### src/rtl/itcm_arbiter.sv
// Single-port ITCM arbiter: fetch vs load/store reads with starvation guard.
// Optional program-loader path (ld_* ports, DRAIN/LOAD states) enabled by ITCM_LOADER_EN.
`ifndef ADDR_WIDTH
`define ADDR_WIDTH 32
`endif
`ifndef DATA_WIDTH
`define DATA_WIDTH 32
`endif

module itcm_arbiter #(
  parameter int ADDR_WIDTH = `ADDR_WIDTH,
  parameter int DATA_WIDTH = `DATA_WIDTH,
  parameter int MAX_WAIT   = 4
) (
  input  logic                  clk,
  input  logic                  rst_n,
  input  logic                  if_req,
  input  logic [ADDR_WIDTH-1:0] if_addr,
  output logic                  if_gnt,
  output logic                  if_rvalid,
  output logic [DATA_WIDTH-1:0] if_rdata,
  input  logic                  ls_req,
  input  logic [ADDR_WIDTH-1:0] ls_addr,
  output logic                  ls_gnt,
  output logic                  ls_rvalid,
  output logic [DATA_WIDTH-1:0] ls_rdata,
`ifdef ITCM_LOADER_EN
  input  logic                  ld_mode,
  input  logic                  ld_we,
  input  logic [ADDR_WIDTH-1:0] ld_addr,
  input  logic [DATA_WIDTH-1:0] ld_wdata,
  output logic                  ld_ready,
`endif
  output logic                  mem_en,
  output logic                  mem_we,
  output logic [ADDR_WIDTH-1:0] mem_addr,
  output logic [DATA_WIDTH-1:0] mem_wdata,
  input  logic [DATA_WIDTH-1:0] mem_rdata
);

  // state | meaning
  // RUN   | fetch and load/store reads arbitrated, one grant per cycle
  // DRAIN | grants blocked while the last read response returns
  // LOAD  | program loader owns the memory port
  typedef enum logic [1:0] {RUN, DRAIN, LOAD} state_e;

  localparam int WAIT_W = (MAX_WAIT < 1) ? 1 : $clog2(MAX_WAIT + 1);
  localparam logic [WAIT_W-1:0] WAIT_MAX = WAIT_W'(MAX_WAIT);

  state_e            state_q, state_d;
  logic [WAIT_W-1:0] wait_cnt_q, wait_cnt_d;
  logic              own_if_q, own_if_d;
  logic              own_ls_q, own_ls_d;
  logic              grant_ok;
  logic              ls_wins;
  logic              cnt_hold;

`ifdef ITCM_LOADER_EN
  logic in_load;

  assign in_load  = (state_q == LOAD);
  assign ld_ready = in_load;
  // ld_mode blocks grants in the very cycle it rises so DRAIN only sees one response
  assign grant_ok = (state_q == RUN) && !ld_mode;
  assign cnt_hold = in_load;

  always_comb begin
    state_d = state_q;
    case (state_q)
      RUN:     if (ld_mode) state_d = DRAIN;
      DRAIN:   state_d = ld_mode ? LOAD : RUN;
      LOAD:    if (!ld_mode) state_d = RUN;
      default: state_d = RUN;
    endcase
  end
`else
  assign grant_ok = (state_q == RUN);
  assign cnt_hold = 1'b0;
  assign state_d  = RUN;
`endif

  assign ls_wins = ls_req && (!if_req || (wait_cnt_q >= WAIT_MAX));
  assign if_gnt  = grant_ok && if_req && !ls_wins;
  assign ls_gnt  = grant_ok && ls_wins;

  always_comb begin
    mem_en    = 1'b0;
    mem_we    = 1'b0;
    mem_addr  = '0;
    mem_wdata = '0;
    if (if_gnt) begin
      mem_en   = 1'b1;
      mem_addr = if_addr;
    end else if (ls_gnt) begin
      mem_en   = 1'b1;
      mem_addr = ls_addr;
    end
`ifdef ITCM_LOADER_EN
    else if (in_load) begin
      mem_en    = ld_we;
      mem_we    = ld_we;
      mem_addr  = ld_addr;
      mem_wdata = ld_wdata;
    end
`endif
  end

  always_comb begin
    wait_cnt_d = '0;
    if (!cnt_hold && ls_req && !ls_gnt)
      wait_cnt_d = (wait_cnt_q >= WAIT_MAX) ? WAIT_MAX : wait_cnt_q + 1'b1;
  end

  assign own_if_d = if_gnt;
  assign own_ls_d = ls_gnt;

  always_ff @(posedge clk) begin
    if (rst_n) begin
      state_q    <= RUN;
      wait_cnt_q <= '0;
      own_if_q   <= 1'b0;
      own_ls_q   <= 1'b0;
    end else begin
      state_q    <= state_d;
      wait_cnt_q <= wait_cnt_d;
      own_if_q   <= own_if_d;
      own_ls_q   <= own_ls_d;
    end
  end

  assign if_rvalid = own_if_q;
  assign ls_rvalid = own_ls_q;
  assign if_rdata  = own_if_q ? mem_rdata : '0;
  assign ls_rdata  = own_ls_q ? mem_rdata : '0;

endmodule

### config.mk
export PLATFORM = ihp-sg13g2
export DESIGN_NAME = itcm_arbiter
export DESIGN_NICKNAME = d
export VERILOG_FILES = /design/src/rtl/itcm_arbiter.sv
export SDC_FILE = /design/constraint.sdc
export NUM_CORES = 1
export LEC_CHECK = 0
export BUFFER_PORTS_ARGS = -buffer_cell sg13g2_buf_1
export CORE_MARGIN = 20
export CORE_UTILIZATION = 34
export CTS_BUF_LIST = sg13g2_buf_8 sg13g2_buf_16
export DETAILED_ROUTE_END_ITERATION = 7
export GPL_TIMING_DRIVEN = 0
export HOLD_SLACK_MARGIN = 0.12
export PLACE_DENSITY = 0.88
export SLEW_MARGIN = 20
export SYNTH_ARGS = -nofsm -noshare
export SYNTH_HDL_FRONTEND = slang
export SYNTH_SLANG_ARGS = --single-unit
### constraint.sdc
create_clock -name clk -period 2 [get_ports clk]
set_input_delay 0.3 -clock clk [delete_from_list [all_inputs] [get_ports clk]]
set_output_delay 0.3 -clock clk [all_outputs]
set_load 0.005 [all_outputs]
* Word-level counts from Yosys, hierarchy flattened
Index checks and enable logic that the tools add are counted.
** Storage, ports and cells
- Output and inout port bits :: 134
- Logic and storage cells :: 22
- Register bits :: 5
** Operators by class
- Add/sub/neg operators :: 1
- Bitwise logic cells :: 1
- $lt $le $gt $ge :: 1
- Mux-type cells :: 7
- Reduce and logical (&&, ||, !) cells :: 8
** Operators by type and width (count)
- 2-to-1 mux 32 bit :: 4
- adder 3 x 1 -> 3 bit, second input constant :: 1
- >= comparator 3 bit, second input constant :: 1
- logical AND 1 bit :: 3
- 2-to-1 mux 3 bit :: 1
- OR reduction 3 bit :: 1
- logical NOT 1 bit :: 2
- 2-to-1 mux 1 bit :: 2
- OR reduction 2 bit :: 1
- logical OR 1 bit :: 1
- inverter 1 bit :: 1

* Logic depth before layout (Yosys ltp)
Gate-level depths: netlist of the first run.
- Depth in word-level cells :: 7
- Gate-level depth with buffers :: 5

* Least setup slack after synthesis of the first run
No wires, ideal clock.
- Path type :: input port to output port
- Start :: in ls_req
- End :: out mem_addr[23]
- Data required time :: 1.700 ns
- Setup slack :: 0.941 ns
- Path buffers :: 2
- Stages :: 4
- Data arrival time :: 0.759 ns
- Path through :: buf_8 a21oi_2 buf_8 a21o_1
** Between the ends
- Word-level cells in the longest chain between the ends :: 4
** RTL lines
- start, declared :: RTL line 22 : input logic ls_req,
- logical AND 1 bit :: RTL line 82 : assign ls_wins = ls_req && (!if_req || (wait_cnt_q >= WAIT_MAX));
- logical NOT 1 bit :: RTL line 83 : assign if_gnt = grant_ok && if_req && !ls_wins;
- logical AND 1 bit :: RTL line 83
- net if_gnt :: RTL line 19 : output logic if_gnt,
- 2-to-1 mux 32 bit :: RTL line 91 : if (if_gnt) begin
- end, declared :: RTL line 36 : output logic [ADDR_WIDTH-1:0] mem_addr,
The timed path passes the listed nets, and every way through them passes these cells.

* Worst setup path in the final report of the first run
- Start :: in if_req
- End :: out mem_addr[25]
** Between the ends
- Word-level cells in the longest chain between the ends :: 6
** RTL lines
- start, declared :: RTL line 17 : input logic if_req,
- logical NOT 1 bit :: RTL line 82
- logical OR 1 bit :: RTL line 82
- logical AND 1 bit :: RTL line 82
- logical NOT 1 bit :: RTL line 83
- logical AND 1 bit :: RTL line 83
- 2-to-1 mux 32 bit (*) :: RTL line 91
Mark *: on every way between the ends. The rest lies on a longest branch, timed or not.

==> flow_metrics.py, run 1 <==
metrics = {
    "sta": {
        "max_slew.worst_pin.slew_ns": 0.2298,
        "drv_fanout": 0,
        "slew_headroom_pct": 90.84,
        "whs_ns": 0.2802,
        "rsz0062_at_grt": "no",
        "setup_tns_ns": 0,
        "fin_crit_ns": 1.434,
        "period_share_pct": 71.71,
        "setup_viol": 0,
        "slew_violations": 0,
        "fmax_ghz": 0.6973,
        "clock_skew_ns": 0.001402,
        "hold_violations": 0,
    },
    "floorplan": {
        "start_util_pct": 36.80,
        "dieWidth_um": 121.5,
        "die_h_um": 121.5,
        "rows": 20,
        "ios": 234,
        "core_area_um2": 6133,
        "n_tap_cell": 0,
        "die_area_um2": 14760,
    },
    "grt": {
        "grt_pass1_vias": 1960,
        "track_usage_pct": 9.974,
        "grt_max_degree": 9,
        "antenna_found_initial": 0,
        "grt-ovfl-total": 0,
        "grt_pass1_wl_um": 15550,
    },
    "clocking": {
        "cts_made_buffers": 3,
        "ctsResizeCount": 0,
        "htree_levels": 1,
        "cts_max_path_buffers": 2,
        "tritoncts": "done",
        "cts.sinks": 5,
        "cts_post_setup_buffers_inserted": 0,
        "clk_latency_ns": 0.12,
        "clockRootBuffer": "buf_8",
        "ctsHoldBuffers": 0,
        "clkTransAtPathRegs_ns": 0.02,
    },
    "logic_synthesis": {
        "netlist_area_um2": 2257,
        "syn_area_per_cell_um2": 11.17,
        "syn-instance-count": 202,
        "yosysUniqueCellTypes": 20,
        "yosysWarnings": 1,
        "synth_seq_cells": 5,
        "ys_seq_area_share_pct": 10.85,
    },
    "place": {
        "gp_congestion": 0.6253,
        "post_dp_cell_area_um2": 4072,
        "dp_hpwl_um": 10790,
        "io_buffers": 199,
    },
    "worst_setup_path": {
        "start_kind": "input port",
        "reg2reg_setup_slack_ns": 1.25,
        "required_ns": 1.70,
        "reg2reg_from": "wait_cnt_q[2]$_SDFF_PP0_",
        "crit_type": "in2out",
        "path_buf_inv": 5,
        "path_cells": "buf_1 > inv_1 > a21oi_2 > buf_8 > buf_1 > a21o_1 > buf_1",
        "cp-startpoint": "if_req",
        "crit_arrival_ns": 1.13,
        "crit_fanout": 8,
        "cp_top_family": "buffers and inverters",
        "cpMostUsedCell": "buf_1",
        "end_kind": "output pin",
        "cp_slowest_cell": "a21oi_2",
        "cpPeakStageDelay_ns": 0.20,
    },
    "route": {
        "drc": 0,
        "wl_per_cell_um": 25.21,
        "wl_um": 11500,
        "via_per_inst": 4.489,
        "routed-wl-metal3_um": 4878,
        "wl_metal2_um": 6366,
        "route.metal4.wl_um": 251,
        "postRouteAntennaNets": 0,
        "first_pass_iters": 7,
        "vias": 2047,
        "drt_iter0_drc": 97,
    },
    "cells_and_area": {
        "multi_input_area_um2": 1519,
        "stdcell_area_um2": 4148,
        "antenna_cells": 0,
        "fill_cells": 356,
        "areaGrowthSynthToFinish_pct": 83.76,
        "post-route-util_pct": 67.63,
        "nNetsFinal": 557,
        "post_route_cells_drive_above_1_share_pct": 3.070,
        "seqCellArea_um2": 244.9,
    },
    "pwr": {
        "leakagePower_nw": 144.2,
        "p_total_mw": 0.5229,
        "ir_worst_vdd_uv": 2809,
        "powerDensity_nw_per_um2": 126.1,
    },
    "status": {
        "outcome": "completed",
    },
    "run": {
        "maxCapViolations": 0,
    },
    "hold_path": {
        "hp-start": "wait_cnt_q[1]$_SDFF_PP0_",
        "hp-class": "reg2reg",
    },
}
==> state kept, by name, indices dropped and copies added, names as in the netlist <==
name,cells
ls_rvalid,1
wait_cnt_q,3
if_rvalid,1
==> tightest hold or removal path, cell delays in order, from the launching register on <==
cell and delay [ns]:
dfrbpq_1 0.18, nand2_1 0.04, nor2_1 0.03
==> kinds of logic (layout without fill, tap and decap cells) <==
| family | count (synthesis) | count (layout) | share of synthesized area [%] |
|---|---|---|---|
| xor gates and xnor gates | 1 | 1 | 0.6431 |
| and+or+nand+nor | 107 | 107 | 47.99 |
| AOI/OAI and AO/OA | 33 | 33 | 18.65 |
| DFF | 5 | 5 | 10.85 |
| other | 2 | 38 | 0.6431 |
| buffers and inverters | 54 | 272 | 21.22 |
==> layout by cell type, fill, tap and decap left out, drive strengths merged, types with 2 or more instances in the layout <==
cell | Yosys | final
and2 | 64 | 64
a21o | 32 | 32
dfrbpq | 5 | 5
nor2b | 2 | 2
tielo | 1 | 33
and3 | 32 | 32
nand2 | 2 | 2
buf | 52 | 269
inv | 2 | 3
nor2 | 4 | 4
tiehi | 1 | 5
==> metrics by stage <==
stage               worst slack (ns)  instances
finish                        0.5659        456
global route                  0.4722        456
CTS                           0.5505        456
detailed placement            0.5495        452
global placement              0.7113        437
floorplan                     0.9413        238
==> power by group <==
group	switching [mW]	internal, mW
sequential	0.000933	0.139
combinational	0.112	0.123
clock	0.0365	0.111
==> worst paths after layout <==
| check | end | cells after the start |
|---|---|---|
| max | mem_addr[25] | 7 |
| min | wait_cnt_q[2]$_SDFF_PP0_ | 2 |
| max reg2reg | if_rvalid$_SDFF_PP0_ | 3 |
| min reg2reg | wait_cnt_q[2]$_SDFF_PP0_ | 2 |
==> synth_stat cells <==
library cell	number	area [µm²]
dfrbpq_1	5	244.9
buf_4	3	43.55
and2_1	64	580.6
nor2b_2	1	12.70
and3_1	32	406.4
buf_1	43	312.1
nor2b_1	1	9.072
tielo	1	7.258
nand2_1	2	14.52
nor2_1	4	29.03
nand2b_1	1	9.072
xnor2_1	1	14.52
a21oi_2	1	14.52
a21o_1	32	406.4
nand3b_1	1	12.70
tiehi	1	7.258
inv_1	2	10.89
buf_2	2	18.14
nor3_1	1	9.072
buf_8	4	94.35
==> layout make-up <==
type | instances | share of cell area (%)
repair buffers | 214 | 37.45
clock buffers | 3 | 1.706
inverters | 2 | 0.2625
flip-flops and latches | 5 | 5.906
multi-input cells | 141 | 36.61
clock inverters | 1 | 0.1312
plain buffers | 52 | 11.29
tie cells | 38 | 6.649
==> routing by layer <==
layer,part of all wire [%],GRT usage [%]
Metal2,55,26.89
Metal3,42,14.53
Metal4,2.2,0
Metal5,0,0
(Power assumes the default switching activity.)
==> run 2, diff against run 1 <==
--- a/config.mk
+++ b/config.mk
@@ -5,14 +5,15 @@
 export SDC_FILE = /design/constraint.sdc
 export NUM_CORES = 1
 export LEC_CHECK = 0
+export ABC_AREA = 1
 export BUFFER_PORTS_ARGS = -buffer_cell sg13g2_buf_1
 export CORE_MARGIN = 20
-export CORE_UTILIZATION = 34
+export CORE_UTILIZATION = 31
 export CTS_BUF_LIST = sg13g2_buf_8 sg13g2_buf_16
 export DETAILED_ROUTE_END_ITERATION = 7
 export GPL_TIMING_DRIVEN = 0
 export HOLD_SLACK_MARGIN = 0.12
-export PLACE_DENSITY = 0.88
+export PLACE_DENSITY = 0.79
 export SLEW_MARGIN = 20
 export SYNTH_ARGS = -nofsm -noshare
 export SYNTH_HDL_FRONTEND = slang
==> constraint.sdc (replaced) <==
create_clock -name clk -period 1.3 [get_ports clk]
set_input_delay 0.195 -clock clk [delete_from_list [all_inputs] [get_ports clk]]
set_output_delay 0.195 -clock clk [all_outputs]
set_load 0.005 [all_outputs]
==> flow_metrics.py, run 2 <==
metrics = {
    "status": {
        "outcome": "completed",
    },
    "pwr": {
        "p_int_mw": 0.5574,
        "leakagePower_nw": 230.9,
        "pwr-share-seq_pct": 26.3,
        "p_switching_mw": 0.2602,
        "comb_power_share_pct": 46.6,
        "ir_worst_vdd_uv": 2543,
        "clockPowerShare_pct": 27.1,
        "p_total_mw": 0.8179,
        "powerDensity_nw_per_um2": 181.2,
        "p_sw_share_pct": 31.81,
    },
    "logic_synthesis": {
        "synth.area.top_cells": "nand2_2, nand2_1, inv_1, buf_1, nand3_1",
        "synthTopCellsByCount": "nand2_1, inv_1, nand2_2",
        "syn_area_per_cell_um2": 8.721,
        "netlist_area_um2": 2616,
        "ys_seq_area_share_pct": 9.362,
        "syn-instance-count": 300,
        "synth.most_common_cell": "nand2_1",
        "synth_seq_cells": 5,
        "ys.flop_type": "dfrbpq_1",
        "yosys.area.top_type": "nand2_2",
        "yosysUniqueCellTypes": 15,
        "yosysWarnings": 1,
        "yosys.area.top_type_share_pct": 23.72,
    },
    "sta": {
        "period_share_pct": 90.88,
        "setup_viol": 0,
        "fmax_ghz": 0.8464,
        "setup_tns_ns": 0,
        "clock_skew_ns": 0.0003866,
        "max_slew.worst_pin.slew_ns": 0.2095,
        "drv_fanout": 0,
        "rsz0062_at_grt": "no",
        "fin_crit_ns": 1.181,
        "hold_violations": 0,
        "worst_slack_ns": 0.1185,
        "slew_headroom_pct": 91.65,
        "slew_violations": 0,
    },
    "route": {
        "wl_um": 11770,
        "wl_per_cell_um": 21.24,
        "vias": 2250,
        "topRoutingLayerUsed": "Metal4",
        "wl_metal2_um": 5493,
        "first_pass_iters": 4,
        "route.metal4.wl_um": 181,
        "routed-wl-metal3_um": 6093,
        "via_per_inst": 4.061,
        "drc": 0,
        "postRouteAntennaNets": 0,
        "drt_iter0_drc": 69,
    },
    "cells_and_area": {
        "layout_commonest_cell": "buf_1",
        "largest_reg_flops": 3,
        "largest_register": "wait_cnt_q",
        "stdcell_count": 554,
        "areaGrowthSynthToFinish_pct": 72.47,
        "antenna_cells": 0,
        "nNetsFinal": 655,
        "final_cell_mix": "buf_1, nand2_1, inv_1",
        "post_route_cells_drive_above_1_share_pct": 12.64,
    },
    "grt": {
        "grt_max_degree": 9,
        "grt_pass1_vias": 2185,
        "grt_pass1_wl_um": 16800,
        "grt-ovfl-total": 0,
        "track_usage_pct": 8.792,
        "antenna_found_initial": 0,
    },
    "place": {
        "dp_hpwl_um": 11080,
        "dp.cells": 550,
        "pre_cts_ws_ns": 0.01817,
        "gp_congestion": 0.6455,
        "io_buffers": 199,
    },
    "clocking": {
        "clkTransAtPathRegs_ns": 0.02,
        "cts_made_buffers": 3,
        "cts.sinks": 5,
        "clockRootBuffer": "buf_8",
        "cts_max_path_buffers": 2,
        "htree_levels": 1,
        "cts_post_setup_buffers_inserted": 0,
        "tritoncts": "done",
        "clk_latency_ns": 0.12,
    },
    "floorplan": {
        "core_area_um2": 7971,
        "ios": 234,
        "start_util_pct": 32.82,
        "die_area_um2": 17390,
        "die_h_um": 131.9,
        "dieWidth_um": 131.9,
        "rows": 23,
        "n_tap_cell": 0,
    },
    "worst_setup_path": {
        "start_kind": "input port",
        "required_ns": 1.11,
        "crit_type": "in2out",
        "crit_arrival_ns": 0.99,
        "end_kind": "output pin",
        "crit_fanout": 8,
    },
    "run": {
        "maxCapViolations": 0,
    },
    "hold_path": {
        "hp-class": "in2reg",
    },
}
run 2: cell count changes after synthesis, sizes merged:
cell,previous run,this run
nand2b,1,2
nand3b,1,0
nor3,1,0
nor2b,2,0
nand2,2,132
nand3,0,32
and3,32,0
nor2,4,5
inv,2,69
a21o,32,0
and2,64,0
buf,52,51
run 2: power groups by stage:
stage	combinational [mW]	clock, mW	sequential (mW)
finish	0.381	0.222	0.215
global route	0.426	0.230	0.215
CTS	0.374	0.224	0.215
detailed placement	0.373	0	0.216
global placement	0.353	0	0.216
floorplan	0.180	0	0.216
run 2: area by class of cell:
class	count	area, µm²
Fill cell	527	3458
Tie cell	38	275.8
Inverter	69	377.4
Clock inverter	1	5.443
Buffer	51	435.5
Timing Repair Buffer	214	1559
Multi-Input combinational cell	173	1544
Clock buffer	3	70.76
Sequential cell	5	244.9
run 2: final timing paths:
path,startpoint,endpoint,slack (ns),cells past startpoint
setup / recovery,if_req,mem_addr[17],0.12,8
hold / removal,rst_n,ls_rvalid$_SDFF_PP0_,0.22,2
setup reg to reg,wait_cnt_q[2]$_SDFF_PP0_,if_rvalid$_SDFF_PP0_,0.62,4
hold reg to reg,wait_cnt_q[0]$_SDFF_PP0_,wait_cnt_q[0]$_SDFF_PP0_,0.28,1
run 2: worst max-delay path: stages:
cell and delay, ns:
buf_1 0.07, inv_1 0.05, a21oi_2 0.18, buf_8 0.13, buf_2 0.15, nand2_2 0.07, nand2_2 0.04, buf_1 0.09
run 2: layer usage:
layer / GRT usage, % / vias up
Metal3: 15.06 / 33
Metal4: 0.02700 / 0
Metal5: 0 / -
Metal2: 20.73 / 925
Metal1: - / 1292
run 2: per-stage QoR:
stage / hold WS [ns] / utilization (%) / cell area, µm²
floorplan: 0.2509 / - / 2878
global placement: 0.2682 / 54.22 / 4322
detailed placement: 0.2784 / 55.59 / 4431
CTS: 0.2206 / 56.54 / 4507
global route: 0.2312 / 56.61 / 4512
finish: 0.2199 / 56.61 / 4512
run 2: cell families (layout without fill, tap and decap cells):
group | count (synthesis) | count (layout) | synth area share, %
and+or+nand+nor | 171 | 171 | 57.91
AOI/OAI and AO/OA | 1 | 1 | 0.5548
other | 2 | 38 | 0.5548
DFF | 5 | 5 | 9.362
xor gates and xnor gates | 1 | 1 | 0.5548
buffers and inverters | 120 | 338 | 31.07
run 2: repair_timing:
action,CTS,global route
gates resized for setup,0,3
endpoints found under the setup margin,0,22
hold buffers,0,0
